===== src/rtl/reaction_controller.sv =====
// Master sequencer for the reaction-time tester: random pre-start wait, per-trial
// reaction timing in ms, and per-player averaging over 2**TRIALS_LOG2 trials.
module reaction_controller #(
  parameter int MIN_WAIT_MS = 1000,
  parameter int RAND_BITS   = 11,
  parameter int TRIALS_LOG2 = 2,
  parameter int MAX_MS      = 999
) (
  input  logic       clk,
  input  logic       rst,
  input  logic       tick_1ms,
  input  logic       btn_start,
  input  logic       btn_react,
  output logic [2:0] machine_state,
  output logic       cur_player,
  output logic [9:0] react_time,
  output logic [9:0] avr_react_time_A,
  output logic [9:0] avr_react_time_B,
  output logic       led_go,
  output logic       false_start
);

  localparam int DLY_W = $clog2(MIN_WAIT_MS + 2**RAND_BITS);
  localparam int SUM_W = 10 + TRIALS_LOG2;
  localparam int CNT_W = TRIALS_LOG2 + 1;
  localparam logic [CNT_W-1:0] TRIALS = CNT_W'(2**TRIALS_LOG2);
  localparam logic [9:0]       MAX_T  = 10'(MAX_MS);

  typedef enum logic [2:0] {
    IDLE     = 3'd0,
    WAIT     = 3'd1,
    CLR_CNT1 = 3'd2,
    START    = 3'd3,
    STORAGE  = 3'd4,
    CLR_CNT2 = 3'd5,
    AVERAGE  = 3'd6,
    COMPARE  = 3'd7
  } state_t;

  state_t             state_q, state_d;
  logic               player_q, player_d;
  logic [9:0]         react_q, react_d;
  logic [9:0]         avg_a_q, avg_a_d;
  logic [9:0]         avg_b_q, avg_b_d;
  logic [SUM_W-1:0]   sum_q, sum_d;
  logic [CNT_W-1:0]   trial_q, trial_d;
  logic               fs_q, fs_d;
  logic [DLY_W-1:0]   dly_q, dly_d;
  logic [15:0]        lfsr_q;
  logic [DLY_W-1:0]   dly_load;
  logic [9:0]         avg_val;

  assign dly_load = DLY_W'(MIN_WAIT_MS) + DLY_W'(lfsr_q[RAND_BITS-1:0]);
  assign avg_val  = 10'(sum_q >> TRIALS_LOG2);

  always_ff @(posedge clk or posedge rst) begin
    if (rst) begin
      state_q  <= IDLE;
      player_q <= 1'b1;
      react_q  <= '0;
      avg_a_q  <= '0;
      avg_b_q  <= '0;
      sum_q    <= '0;
      trial_q  <= '0;
      fs_q     <= 1'b0;
      dly_q    <= '0;
      lfsr_q   <= 16'hACE1;
    end else begin
      state_q  <= state_d;
      player_q <= player_d;
      react_q  <= react_d;
      avg_a_q  <= avg_a_d;
      avg_b_q  <= avg_b_d;
      sum_q    <= sum_d;
      trial_q  <= trial_d;
      fs_q     <= fs_d;
      dly_q    <= dly_d;
      lfsr_q   <= {lfsr_q[14:0], lfsr_q[15] ^ lfsr_q[13] ^ lfsr_q[12] ^ lfsr_q[10]};
    end
  end

  always_comb begin
    state_d  = state_q;
    player_d = player_q;
    react_d  = react_q;
    avg_a_d  = avg_a_q;
    avg_b_d  = avg_b_q;
    sum_d    = sum_q;
    trial_d  = trial_q;
    fs_d     = fs_q;
    dly_d    = dly_q;
    case (state_q)
      IDLE: begin
        if (btn_start) begin
          state_d  = WAIT;
          dly_d    = dly_load;
          sum_d    = '0;
          trial_d  = '0;
          react_d  = '0;
          avg_a_d  = '0;
          avg_b_d  = '0;
          player_d = 1'b1;
        end
      end
      WAIT: begin
        // an early press restarts the wait and outranks a same-cycle expiry
        if (btn_react) begin
          dly_d = dly_load;
          fs_d  = 1'b1;
        end else if (tick_1ms) begin
          if (dly_q == '0) begin
            state_d = CLR_CNT1;
            fs_d    = 1'b0;
          end else begin
            dly_d = dly_q - 1'b1;
          end
        end
      end
      CLR_CNT1: begin
        react_d = '0;
        state_d = START;
      end
      START: begin
        if (btn_react || (tick_1ms && react_q == MAX_T)) begin
          state_d = STORAGE;
          sum_d   = sum_q + SUM_W'(react_q);
          trial_d = trial_q + 1'b1;
        end else if (tick_1ms) begin
          react_d = react_q + 10'd1;
        end
      end
      STORAGE: begin
        if (btn_start) begin
          if (trial_q == TRIALS) begin
            state_d = AVERAGE;
            if (player_q) avg_a_d = avg_val;
            else          avg_b_d = avg_val;
          end else begin
            state_d = WAIT;
            dly_d   = dly_load;
          end
        end
      end
      AVERAGE: begin
        if (btn_start) state_d = player_q ? CLR_CNT2 : COMPARE;
      end
      CLR_CNT2: begin
        sum_d    = '0;
        trial_d  = '0;
        react_d  = '0;
        player_d = 1'b0;
        state_d  = WAIT;
        dly_d    = dly_load;
      end
      COMPARE: begin
        if (btn_start) state_d = IDLE;
      end
      default: state_d = IDLE;
    endcase
  end

  assign machine_state    = state_q;
  assign cur_player       = player_q;
  assign react_time       = react_q;
  assign avr_react_time_A = avg_a_q;
  assign avr_react_time_B = avg_b_q;
  assign led_go           = (state_q == START);
  assign false_start      = fs_q;

endmodule


===== config.mk =====
export PLATFORM = ihp-sg13g2
export DESIGN_NAME = reaction_controller
export DESIGN_NICKNAME = d
export VERILOG_FILES = /design/src/rtl/reaction_controller.sv
export SDC_FILE = /design/constraint.sdc
export NUM_CORES = 1
export LEC_CHECK = 0
export BUFFER_PORTS_ARGS = -buffer_cell sg13g2_buf_2
export CORE_ASPECT_RATIO = 0.9
export CORE_MARGIN = 25
export CORE_UTILIZATION = 55
export DETAILED_ROUTE_END_ITERATION = 8
export GPL_TIMING_DRIVEN = 1
export HOLD_SLACK_MARGIN = 0.12
export PLACE_DENSITY = 0.84
export SYNTH_ARGS = -nofsm -noshare
export SYNTH_HDL_FRONTEND = slang
export SYNTH_SLANG_ARGS = --single-unit

===== constraint.sdc =====
create_clock -name clk -period 4 [get_ports clk]
set_input_delay 0.2 -clock clk [delete_from_list [all_inputs] [get_ports clk]]
set_output_delay 0.2 -clock clk [all_outputs]
set_load 0.03 [all_outputs]

# Word-level counts from Yosys, hierarchy flattened
# Cells that the tools add are included.
[word_totals]
ff_bits = 78
in_bits = 5
out_inout_bits = 36
elab_cells = 103
[classes]
n_addsub = 5
n_eq_ne = 25
muxes = 40
bitwise_logic = 3
reduce_logical = 20
[ops]
columns = ["operator", "n"]
rows = [
  ["two-way mux 12 bit", 8],
  ["two-way mux 10 bit", 9],
  ["one-hot mux 12 bit (4 select lines)", 1],
  ["one-hot mux 10 bit (2 select lines)", 2],
  ["one-hot mux 12 bit (3 select lines)", 1],
  ["two-way mux 3 bit", 10],
  ["one-hot mux 10 bit (3 select lines)", 1],
  ["!= test 2 bit (second input constant)", 13],
  ["one-hot mux 3 bit (8 select lines)", 1],
  ["equality test 3 bit (second input constant)", 5],
  ["adder 10 x 11 -> 12 bit (first input constant)", 1],
  ["adder 12 x 10 -> 12 bit", 1],
  ["zero test 12 bit", 1],
  ["subtractor 12 x 1 -> 12 bit (second input constant)", 1],
  ["adder 10 x 1 -> 10 bit (second input constant)", 1],
  ["equality test 10 bit (second input constant)", 1],
  ["AND reduction 5 bit", 2],
  ["one-hot mux 3 bit (3 select lines)", 1],
  ["AND reduction 8 bit", 1],
  ["nonzero test 2 bit", 4],
  ["equality test 3 x 2 -> 1 bit (second input constant)", 2],
  ["!= test 3 bit (second input constant)", 2],
  ["AND reduction 3 bit", 2],
  ["AND reduction 6 bit", 1],
  ["other kinds (15)", 21],
]

# Logic depth before layout (Yosys ltp)
# Gate-level depths: netlist of the first run.
[logic_depth]
word_depth = 5
mapped_depth = 12
ltp_nobuf = 9

# Worst setup path before layout of the first run
# Ideal clock, no wire load.
[synth_timing]
path_kind = "flip-flop to flip-flop"
from = "reg react_q[0] (netlist: react_time[0])"
to = "reg sum_q[9]"
setup_time_ps = 129
t_arrival_ps = 1532
required_time_ps = 3871
slack_ps = 2340
path_stages_with_launch = 11
n_path_buf = 1
period_less_slack_ps = 1660
cell_sequence = "dfrbpq_1 buf_16 and2_2 a221oi_1 o21ai_1 a22oi_1 or3_1 a221oi_1 xnor2_1 mux2_1 o21ai_1"
[synth_via]
elab_chain_len = 5
elab_cells_between_ends = 8
classes_between = "1 x add/sub; 2 x eq/ne; 2 x mux; 3 x reduce/logical"
[synth_rtl]
columns = ["element", "line", "source"]
rows = [
  ["from (decl)", "42", "logic [9:0] react_q, react_d;"],
  ["from (signal assigned)", "71", "react_q <= react_d;"],
  ["branches (longest 5 deep; another with adder 12 x 10 -> 12 bit)", "-", ""],
  ["to (signal assigned)", "74", "sum_q <= sum_d;"],
  ["to (decl)", "45", "logic [SUM_W-1:0] sum_q, sum_d;"],
]
# Parallel ways; which one is timed is not known. The select of a mux whose other input is x is not followed.
# A chain may end at the register's enable or synchronous reset.

# Final worst setup path of the first run
[layout_timing]
from = "reg react_q[4] (netlist: react_time[4])"
to = "reg react_q[6] (netlist: react_time[6])"
[layout_via]
elab_chain_len = 5
elab_cells_between_ends = 9
classes_between = "1 x add/sub; 2 x eq/ne; 3 x mux; 3 x reduce/logical"
[layout_rtl]
columns = ["element"]
rows = [
  ["branches (longest 5 deep; another with adder 10 x 1 -> 10 bit)"],
]
# Parallel ways; which one is timed is not known. The select of a mux whose other input is x is not followed.

==> reports/qor.csv, run 1 <==
metric,value,unit
Hold Path Origin,tick_1ms,
Post-DP HPWL,10300,um
clk root buf,buf_4,
WP data arrival,2.08,ns
ratio of cells with drive above 1 in the final layout,12.7,%
reg2reg start,react_time[4]$_DFFE_PP0P_,
via-per-instance ratio,6.63,
I/O pin cnt,41,
Pwr Density,268,nW/um^2
Post-CTS Setup Bufs,0,
Worst Max-Slew Pin Slew,0.434,ns
max-fanout violation count,1,
Mapped Area,7630,um^2
initial antenna violation count,0,
failing checks,fanout limit,
synthesized area per cell,16.5,um^2
clk slew on worst S/H paths,0.03,ns
well tap count,0,
Max Cap Violations,0,
worst skew pair latency,0.33,ns
cell types with the highest counts after synthesis,"dfrbpq_1, o21ai_1, nor2_1, nand2_1, a21oi_1",
post-layout util,61.1,%
initial core utilization,56.5,%
most used flip-flop cell after synthesis,dfrbpq_1,
die area,28200,um^2
Ant. Diodes,0,
run status,"finished, violations left",
Seq. cell area,3820,um^2
CTS Sinks,78,
Synth Net Count,467,
crit-path max FO,8,
endpoints failing hold,0,
Synth top area share,50.0,%
slew margin rel.,82.7,%
crit path capture type,flip-flop,
crit-path cells,inv_1 -> nand4_1 -> o21ai_1 -> o21ai_1 -> a21oi_1 -> buf_1 -> nor2_1 -> nand3_1 -> o21ai_1,
Die H,162,um
minimum clock period,1.88,ns
crit path launch type,flip-flop,
RSZ-0062 raised after global routing,false,
post-synth cell types,36,
crit-path max cell delay,0.30,ns
setup TNS,0,ns
Hold WS,0.146,ns
drt first pass iters,5,
most numerous cell in the Yosys netlist,dfrbpq_1,
multi-input logic area,3240,um^2
CP dominant cell by count,o21ai_1,
Slowest cell on crit path,nor2_1,
final WL,13400,um
cts repair resizes,0,
total CTS buffers,17,
Critical Path Start,react_time[4]$_DFFE_PP0P_,
"Seq/Total Area, Yosys",50.0,%
fin crit share,47.0,%
via count of the routed design,3488,
H-tree lvl count,4,
GPL Wtd Cong,0.502,
WP data required,4.20,ns
VDD IR max,0.00320,V
DR iter-0 viols,250,
# rows,29,
post-route ant nets,0,
largest net degree at the start of global routing,17,
Fmax achieved,532,MHz
GRT Total Usage,6.69,%
"top cells by area, synth","dfrbpq_1, o21ai_1, mux2_1",
count of final setup violators,0,
Fillers,686,
# port buffers,40,
Hold Buf Count CTS,0,
leakage power,377,nW
post-DR wirelength/cell,25.5,um
Max Transition Viols Final,0,
count of warnings emitted by yosys,1,
deepest clock path buffer count,2,
number of global-route vias before repair,3376,
first-pass GRT wire length,21900,um
TritonCTS clock tree,done,
Post-Syn Instances,462,
global route total overflow,0,
core area,13500,um^2
kind of critical path,flip-flop to flip-flop,
Final Net Count,531,
"area leader, netlist",dfrbpq_1,
Syn-to-layout area delta,8.15,%
Die Span X,174,um
drc violations,0,
Yosys reg bits,78,
Worst Hold Class,input port to flip-flop,
Fin Clk Skew,0.00345,ns
[final cells by class]
class | instances | share of cell area (%)
sequential | 78 | 46.3
multi-input combinational | 322 | 39.2
timing repair buffer | 75 | 7.47
clock buffer | 17 | 4.75
inverter | 32 | 2.18
clock inverter | 2 | 0.132
[cell families (layout without fill, tap and decap cells)]
family	after synthesis	after routing	synth area share, %
AO/OA/AOI/OAI	117	117	14.5
XOR/XNOR	19	19	3.61
buffers and inverters	62	126	7.56
flip-flops	78	78	50.0
multiplexers	25	25	5.94
AND/OR/NAND/NOR	161	161	18.3
[report_power, final]
| part | switching (W) | internal, W |
|---|---|---|
| Combinational | 0.000313 | 0.000168 |
| Clock | 0.000199 | 0.000303 |
| Sequential | 0.0000510 | 0.00118 |
[worst max-delay path, delay by kind of cell (launching register included)]
kind                   cells  cell delay (ns)
AO/OA/AOI/OAI              4             0.68
flip-flops                 1             0.26
buffers and inverters      2             0.30
AND/OR/NAND/NOR            3             0.52
[sequential cells by signal, summed over array words and instances (netlist names)]
name and count:
avr_react_time_A 10, lfsr_q 16, cur_player 1, machine_state 3, avr_react_time_B 10, trial_q 3
false_start 1, dly_q 12, sum_q 12, react_time 10
[metal layers]
| layer | global-route usage (%) | routed length [um] |
|---|---|---|
| Metal2 | 17.7 | 6970 |
| Metal3 | 9.94 | 5740 |
| Metal4 | 0.0476 | 714 |
| Metal5 | 0 | 12 |
[cell usage in the layout, fill, tap and decap left out, types with 8 or more instances in the layout]
cell type / instances
a21oi_1: 34
nand2_1: 37
buf_8: 16
or3_1: 8
nand3_1: 17
xnor2_1: 12
nor3_1: 16
mux2_1: 25
o21ai_1: 69
buf_1: 35
buf_2: 40
inv_1: 31
nor2_1: 41
dfrbpq_1: 78
and2_1: 10
[final timing paths]
| kind | to | slack [ns] | cells after the start |
|---|---|---|---|
| worst max-delay path | react_time[6]$_DFFE_PP0P_ | 2.12 | 9 |
| worst min-delay path | false_start$_DFFE_PP0P_ | 0.15 | 4 |
| worst max register to register | react_time[6]$_DFFE_PP0P_ | 2.12 | 9 |
| worst min register to register | lfsr_q[2]$_DFF_PP0_ | 0.20 | 0 |
| max in group asynchronous | dly_q[10]$_DFFE_PP0P_ | 2.86 | 6 |
| min in group asynchronous | sum_q[2]$_DFFE_PP0P_ | 0.21 | 2 |
[per-stage QoR]
| stage | std cells | setup WS [ns] | instance area (um^2) | power [W] |
|---|---|---|---|---|
| CTS | 526 | 2.11 | 8260 | 0.00223 |
| floorplan | 462 | 2.24 | 7640 | 0.00162 |
| detailed placement | 507 | 2.08 | 7850 | 0.00172 |
| global placement | 507 | 2.10 | 7850 | 0.00170 |
| global route | 526 | 1.84 | 8260 | 0.00232 |
| finish | 526 | 2.12 | 8260 | 0.00221 |
Power figures use the tool's default switching activity.
==> inputs of run 2 (changes only) <==
--- a/config.mk
+++ b/config.mk
@@ -8,11 +8,11 @@
 export BUFFER_PORTS_ARGS = -buffer_cell sg13g2_buf_2
 export CORE_ASPECT_RATIO = 0.9
 export CORE_MARGIN = 25
-export CORE_UTILIZATION = 55
+export CORE_UTILIZATION = 54
 export DETAILED_ROUTE_END_ITERATION = 8
 export GPL_TIMING_DRIVEN = 1
 export HOLD_SLACK_MARGIN = 0.12
-export PLACE_DENSITY = 0.84
+export PLACE_DENSITY = 0.86
 export SYNTH_ARGS = -nofsm -noshare
 export SYNTH_HDL_FRONTEND = slang
 export SYNTH_SLANG_ARGS = --single-unit
==> constraint.sdc (replaced) <==
create_clock -name clk -period 1.7 [get_ports clk]
set_input_delay 0.085 -clock clk [delete_from_list [all_inputs] [get_ports clk]]
set_output_delay 0.085 -clock clk [all_outputs]
set_load 0.03 [all_outputs]
==> reports/qor.csv, run 2 (synthesized netlist as in run 1, its figures left out) <==
metric,value,unit
# port buffers,40,
VDD IR max,0.0133,V
post-placement setup slack,0.103,ns
final WL,13700,um
clk slew on worst S/H paths,0.03,ns
crit-path max FO,4,
well tap count,0,
I/O pin cnt,41,
deepest clock path buffer count,2,
Area after DPL,7920,um^2
Sw Share,25.3,%
wire length on Metal4,400,um
Syn-to-layout area delta,11.1,%
WL Metal2,6920,um
Final Net Count,554,
Metal3 wire len,6390,um
CTS Sinks,78,
initial core utilization,55.8,%
Worst Max-Slew Pin Slew,0.388,ns
flip-flop count of the largest register after layout,16,
total CTS buffers,17,
Die H,163,um
Seq. cell area,3830,um^2
register with the most flip-flops,lfsr_q,
H-tree lvl count,4,
number of global-route vias before repair,3507,
clk root buf,buf_4,
leakage power,373,nW
Post-DP HPWL,10500,um
DR iter-0 viols,209,
ratio of cells with drive above 1 in the final layout,14.0,%
GRT Total Usage,6.59,%
GPL Wtd Cong,0.520,
Pwr Density,620,nW/um^2
Max Cap Violations,0,
via count of the routed design,3489,
Worst Hold Class,input port to flip-flop,
run status,"finished, violations left",
core area,13700,um^2
Fillers,715,
Fin Clk Skew,0.00289,ns
WP data required,1.91,ns
global route total overflow,0,
Clock power frac,22.3,%
drc violations,0,
Fmax achieved,624,MHz
minimum clock period,1.60,ns
Net Switching,0.00133,W
die area,28500,um^2
fin crit share,94.3,%
worst skew pair latency,0.33,ns
endpoints failing hold,0,
R2R cell count,8,
setup TNS,0,ns
Reg power frac,55.7,%
"Design Area, Final",8480,um^2
Die Span X,175,um
drt first pass iters,4,
post-route ant nets,0,
largest net degree at the start of global routing,17,
WP data arrival,1.81,ns
via-per-instance ratio,6.36,
most frequent cells in the layout,"dfrbpq_1, o21ai_1, buf_1",
crit path launch type,flip-flop,
# rows,29,
Max Transition Viols Final,0,
internal power,0.00393,W
TritonCTS clock tree,done,
largest registers,"lfsr_q x16, dly_q x12, sum_q x12",
kind of critical path,flip-flop to flip-flop,
post-DR wirelength/cell,25.0,um
Comb pwr share,22.0,%
post-route setup slack,0.0966,ns
failing checks,fanout limit,
max-fanout violation count,1,
post-layout util,62.0,%
first-pass GRT wire length,22100,um
multi-input logic area,3240,um^2
Ant. Diodes,0,
initial antenna violation count,0,
count of final setup violators,0,
slew margin rel.,84.5,%
crit path capture type,flip-flop,
"most common cell after layout, fill and taps aside",dfrbpq_1,
Hold Crit Depth,4,
-- run 2: cell types whose count changed in the layout (fill, tap and decap cells not counted), sizes merged --
cell / delta
buf: +19
dlygate4sd3: +4
-- run 2: critical path: stages (launching register included) --
cell and delay (ns):
dfrbpq_1 0.20, or3_1 0.18, or4_1 0.20, or3_1 0.18
nor3_2 0.13, nand2_1 0.07, o21ai_1 0.09, o21ai_1 0.05
dlygate4sd3_1 0.38
-- run 2: cell type report --
type                            count  share of cell area [%]
Sequential cell                    78                    45.2
Clock inverter                      2                   0.128
Timing Repair Buffer               98                    9.76
Multi-Input combinational cell    322                    38.2
Inverter                           32                    2.12
Clock buffer                       17                    4.62
-- run 2: final timing paths --
kind | start | endpoint | slack, ns
max in group asynchronous | rst | react_time[9]$_DFFE_PP0P_ | 0.66
worst min-delay path | tick_1ms | machine_state[1]$_DFFE_PP0P_ | 0.17
worst max register to register | dly_q[1]$_DFFE_PP0P_ | false_start$_DFFE_PP0P_ | 0.1
worst min register to register | lfsr_q[1]$_DFF_PP0_ | lfsr_q[2]$_DFF_PP0_ | 0.21
worst max-delay path | dly_q[1]$_DFFE_PP0P_ | false_start$_DFFE_PP0P_ | 0.1
min in group asynchronous | rst | lfsr_q[12]$_DFF_PP0_ | 0.50
-- run 2: power groups by stage --
| stage | clock [W] | combinational, W | sequential (W) |
|---|---|---|---|
| 6_report | 0.00117 | 0.00116 | 0.00293 |
| 3_5_place_dp | 0 | 0.00111 | 0.00294 |
| 3_3_place_gp | 0 | 0.00108 | 0.00293 |
| 5_1_grt | 0.00126 | 0.00129 | 0.00295 |
| 4_1_cts | 0.00119 | 0.00113 | 0.00292 |
| 2_1_floorplan | 0 | 0.000873 | 0.00293 |
-- run 2: what timing repair did --
item,CTS,global route
setup endpoints to repair,0,26
setup buffers,0,10
gates resized for setup,0,7
hold endpoints to repair,5,0
hold buffers,4,0
-- run 2: layer usage --
layer / GRT usage (%) / part of all wire (%) / up-vias
Metal3: 11.0 / 47 / 91
Metal5: 0 / 0.029 / -
Metal1: - / - / 1799
Metal4: 0.0158 / 2.9 / 2
Metal2: 16.0 / 50 / 1597
-- run 2: metrics by stage --
stage	hold WS (ns)	power, W	instances
after CTS	0.157	0.00523	539
after global placement	0.204	0.00401	516
after floorplan	0.192	0.00381	462
final	0.171	0.00526	549
after global routing	0.176	0.00550	549
after detailed placement	0.207	0.00405	516
==> inputs of run 3 (changes only) <==
--- a/config.mk
+++ b/config.mk
@@ -12,7 +12,7 @@
 export DETAILED_ROUTE_END_ITERATION = 8
 export GPL_TIMING_DRIVEN = 1
 export HOLD_SLACK_MARGIN = 0.12
-export PLACE_DENSITY = 0.86
+export PLACE_DENSITY_LB_ADDON = 0.1
 export SYNTH_ARGS = -nofsm -noshare
 export SYNTH_HDL_FRONTEND = slang
 export SYNTH_SLANG_ARGS = --single-unit
==> reports/qor.csv, run 3 (synthesized netlist as in run 1, its figures left out) <==
metric,value,unit
die area,28500,um^2
WP data required,1.90,ns
crit path launch type,flip-flop,
kind of critical path,flip-flop to flip-flop,
crit-path cells,or3_1 -> or4_1 -> or3_1 -> nor3_2 -> inv_1 -> a21oi_1 -> or3_2 -> buf_1 -> buf_1 -> a21oi_1 -> o21ai_1,
"Design Area, Final",8570,um^2
post-route setup slack,0.0486,ns
register with the most flip-flops,lfsr_q,
DR iter-0 viols,200,
post-route ant nets,0,
Max Transition Viols Final,0,
ratio of cells with drive above 1 in the final layout,14.1,%
fin crit share,97.1,%
GR Util Metal4,0.0316,%
I/O pin cnt,41,
most frequent cells in the layout,"dfrbpq_1, o21ai_1, buf_1",
grt Metal2 use,16.4,%
GR Util Metal3,11.4,%
crit-path max FO,6,
WP data arrival,1.85,ns
count of final setup violators,0,
# rows,29,
Fin Clk Skew,0.00573,ns
# port buffers,40,
Die Span X,175,um
Worst Hold Class,flip-flop to flip-flop,
GPL Wtd Cong,0.483,
H-tree lvl count,4,
crit path capture type,flip-flop,
global route total overflow,0,
post-DR wirelength/cell,25.1,um
max-fanout violation count,1,
Pwr Density,621,nW/um^2
Syn-to-layout area delta,12.3,%
minimum clock period,1.65,ns
"most common cell after layout, fill and taps aside",dfrbpq_1,
worst skew pair latency,0.34,ns
Area after DPL,7950,um^2
GRT Total Usage,6.81,%
run status,"finished, violations left",
flip-flop count of the largest register after layout,16,
slew margin rel.,83.0,%
Post-DP HPWL,10600,um
Ant. Diodes,0,
clk slew on worst S/H paths,0.03,ns
drt first pass iters,4,
initial core utilization,55.8,%
final WL,14100,um
number of global-route vias before repair,3601,
drc violations,0,
via count of the routed design,3464,
clk root buf,buf_4,
Worst Max-Slew Pin Slew,0.427,ns
CTS Sinks,78,
initial antenna violation count,0,
Max Cap Violations,0,
VDD IR max,0.0134,V
core area,13700,um^2
leakage power,366,nW
post-placement setup slack,0.0142,ns
well tap count,0,
gr busiest metal,Metal2,
setup TNS,0,ns
largest registers,"lfsr_q x16, dly_q x12, sum_q x12",
Slowest cell on crit path,dfrbpq_2,
deepest clock path buffer count,2,
failing checks,fanout limit,
crit-path max cell delay,0.19,ns
Final Net Count,566,
endpoints failing hold,0,
TritonCTS clock tree,done,
total CTS buffers,17,
Fmax achieved,606,MHz
via-per-instance ratio,6.17,
first-pass GRT wire length,22500,um
Die H,163,um
largest net degree at the start of global routing,17,
run 3: repair_timing:
item / in CTS / in global routing
setup buffers: 3 / 15
gates resized for setup: 0 / 9
endpoints found under the hold margin: 8 / 1
hold buffers: 4 / 1
endpoints found under the setup margin: 1 / 14
pin swaps: 1 / 14
run 3: path summary, 6_finish.rpt:
kind | from | endpoint | slack (ns) | cells past startpoint
setup reg to reg | dly_q[1]$_DFFE_PP0P_ | dly_q[10]$_DFFE_PP0P_ | 0.05 | 11
hold / removal | lfsr_q[1]$_DFF_PP0_ | lfsr_q[2]$_DFF_PP0_ | 0.21 | 0
min in group asynchronous | rst | trial_q[1]$_DFFE_PP0P_ | 0.48 | 3
hold reg to reg | lfsr_q[1]$_DFF_PP0_ | lfsr_q[2]$_DFF_PP0_ | 0.21 | 0
max in group asynchronous | rst | react_time[0]$_DFFE_PP0P_ | 0.69 | 5
setup / recovery | dly_q[1]$_DFFE_PP0P_ | dly_q[10]$_DFFE_PP0P_ | 0.05 | 11
run 3: metal layers:
layer | up-vias | share of wire (%) | wire, um
Metal4 | 2 | 1.8 | 249
Metal5 | - | 0.057 | 8
Metal2 | 1588 | 52 | 7290
Metal1 | 1824 | - | -
Metal3 | 50 | 46 | 6550
run 3: area by class of cell:
cell class	instances	area [um^2]
repair buffers	110	913
clock inverters	2	10.9
multi-input cells	322	3240
inverters	32	180
flip-flops and latches	78	3830
clock buffers	17	392
fillers	715	5110
run 3: per-stage QoR:
stage / hold WS (ns) / power [W] / utilization, % / cells
final: 0.215 / 0.00532 / 62.7 / 561
after global routing: 0.231 / 0.00558 / 62.7 / 561
after CTS: 0.133 / 0.00527 / 61.7 / 546
after detailed placement: 0.204 / 0.00407 / 58.1 / 520
after global placement: 0.203 / 0.00405 / 58.1 / 520
after floorplan: 0.192 / 0.00381 / - / 462
run 3: power breakdown:
group | total, W | internal, W | switching [W]
sequential | 0.00291 | 0.00279 | 0.000123
clock | 0.00119 | 0.000712 | 0.000479
combinational | 0.00122 | 0.000458 | 0.000761
total | 0.00532 | 0.00396 | 0.00136
run 3: worst max-delay path, delay by kind of cell, from the launching register on:
kind,cells,cell delay [ns]
AND/OR/NAND/NOR,5,0.85
AO/OA/AOI/OAI,3,0.27
buffers and inverters,3,0.22
flip-flops,1,0.19
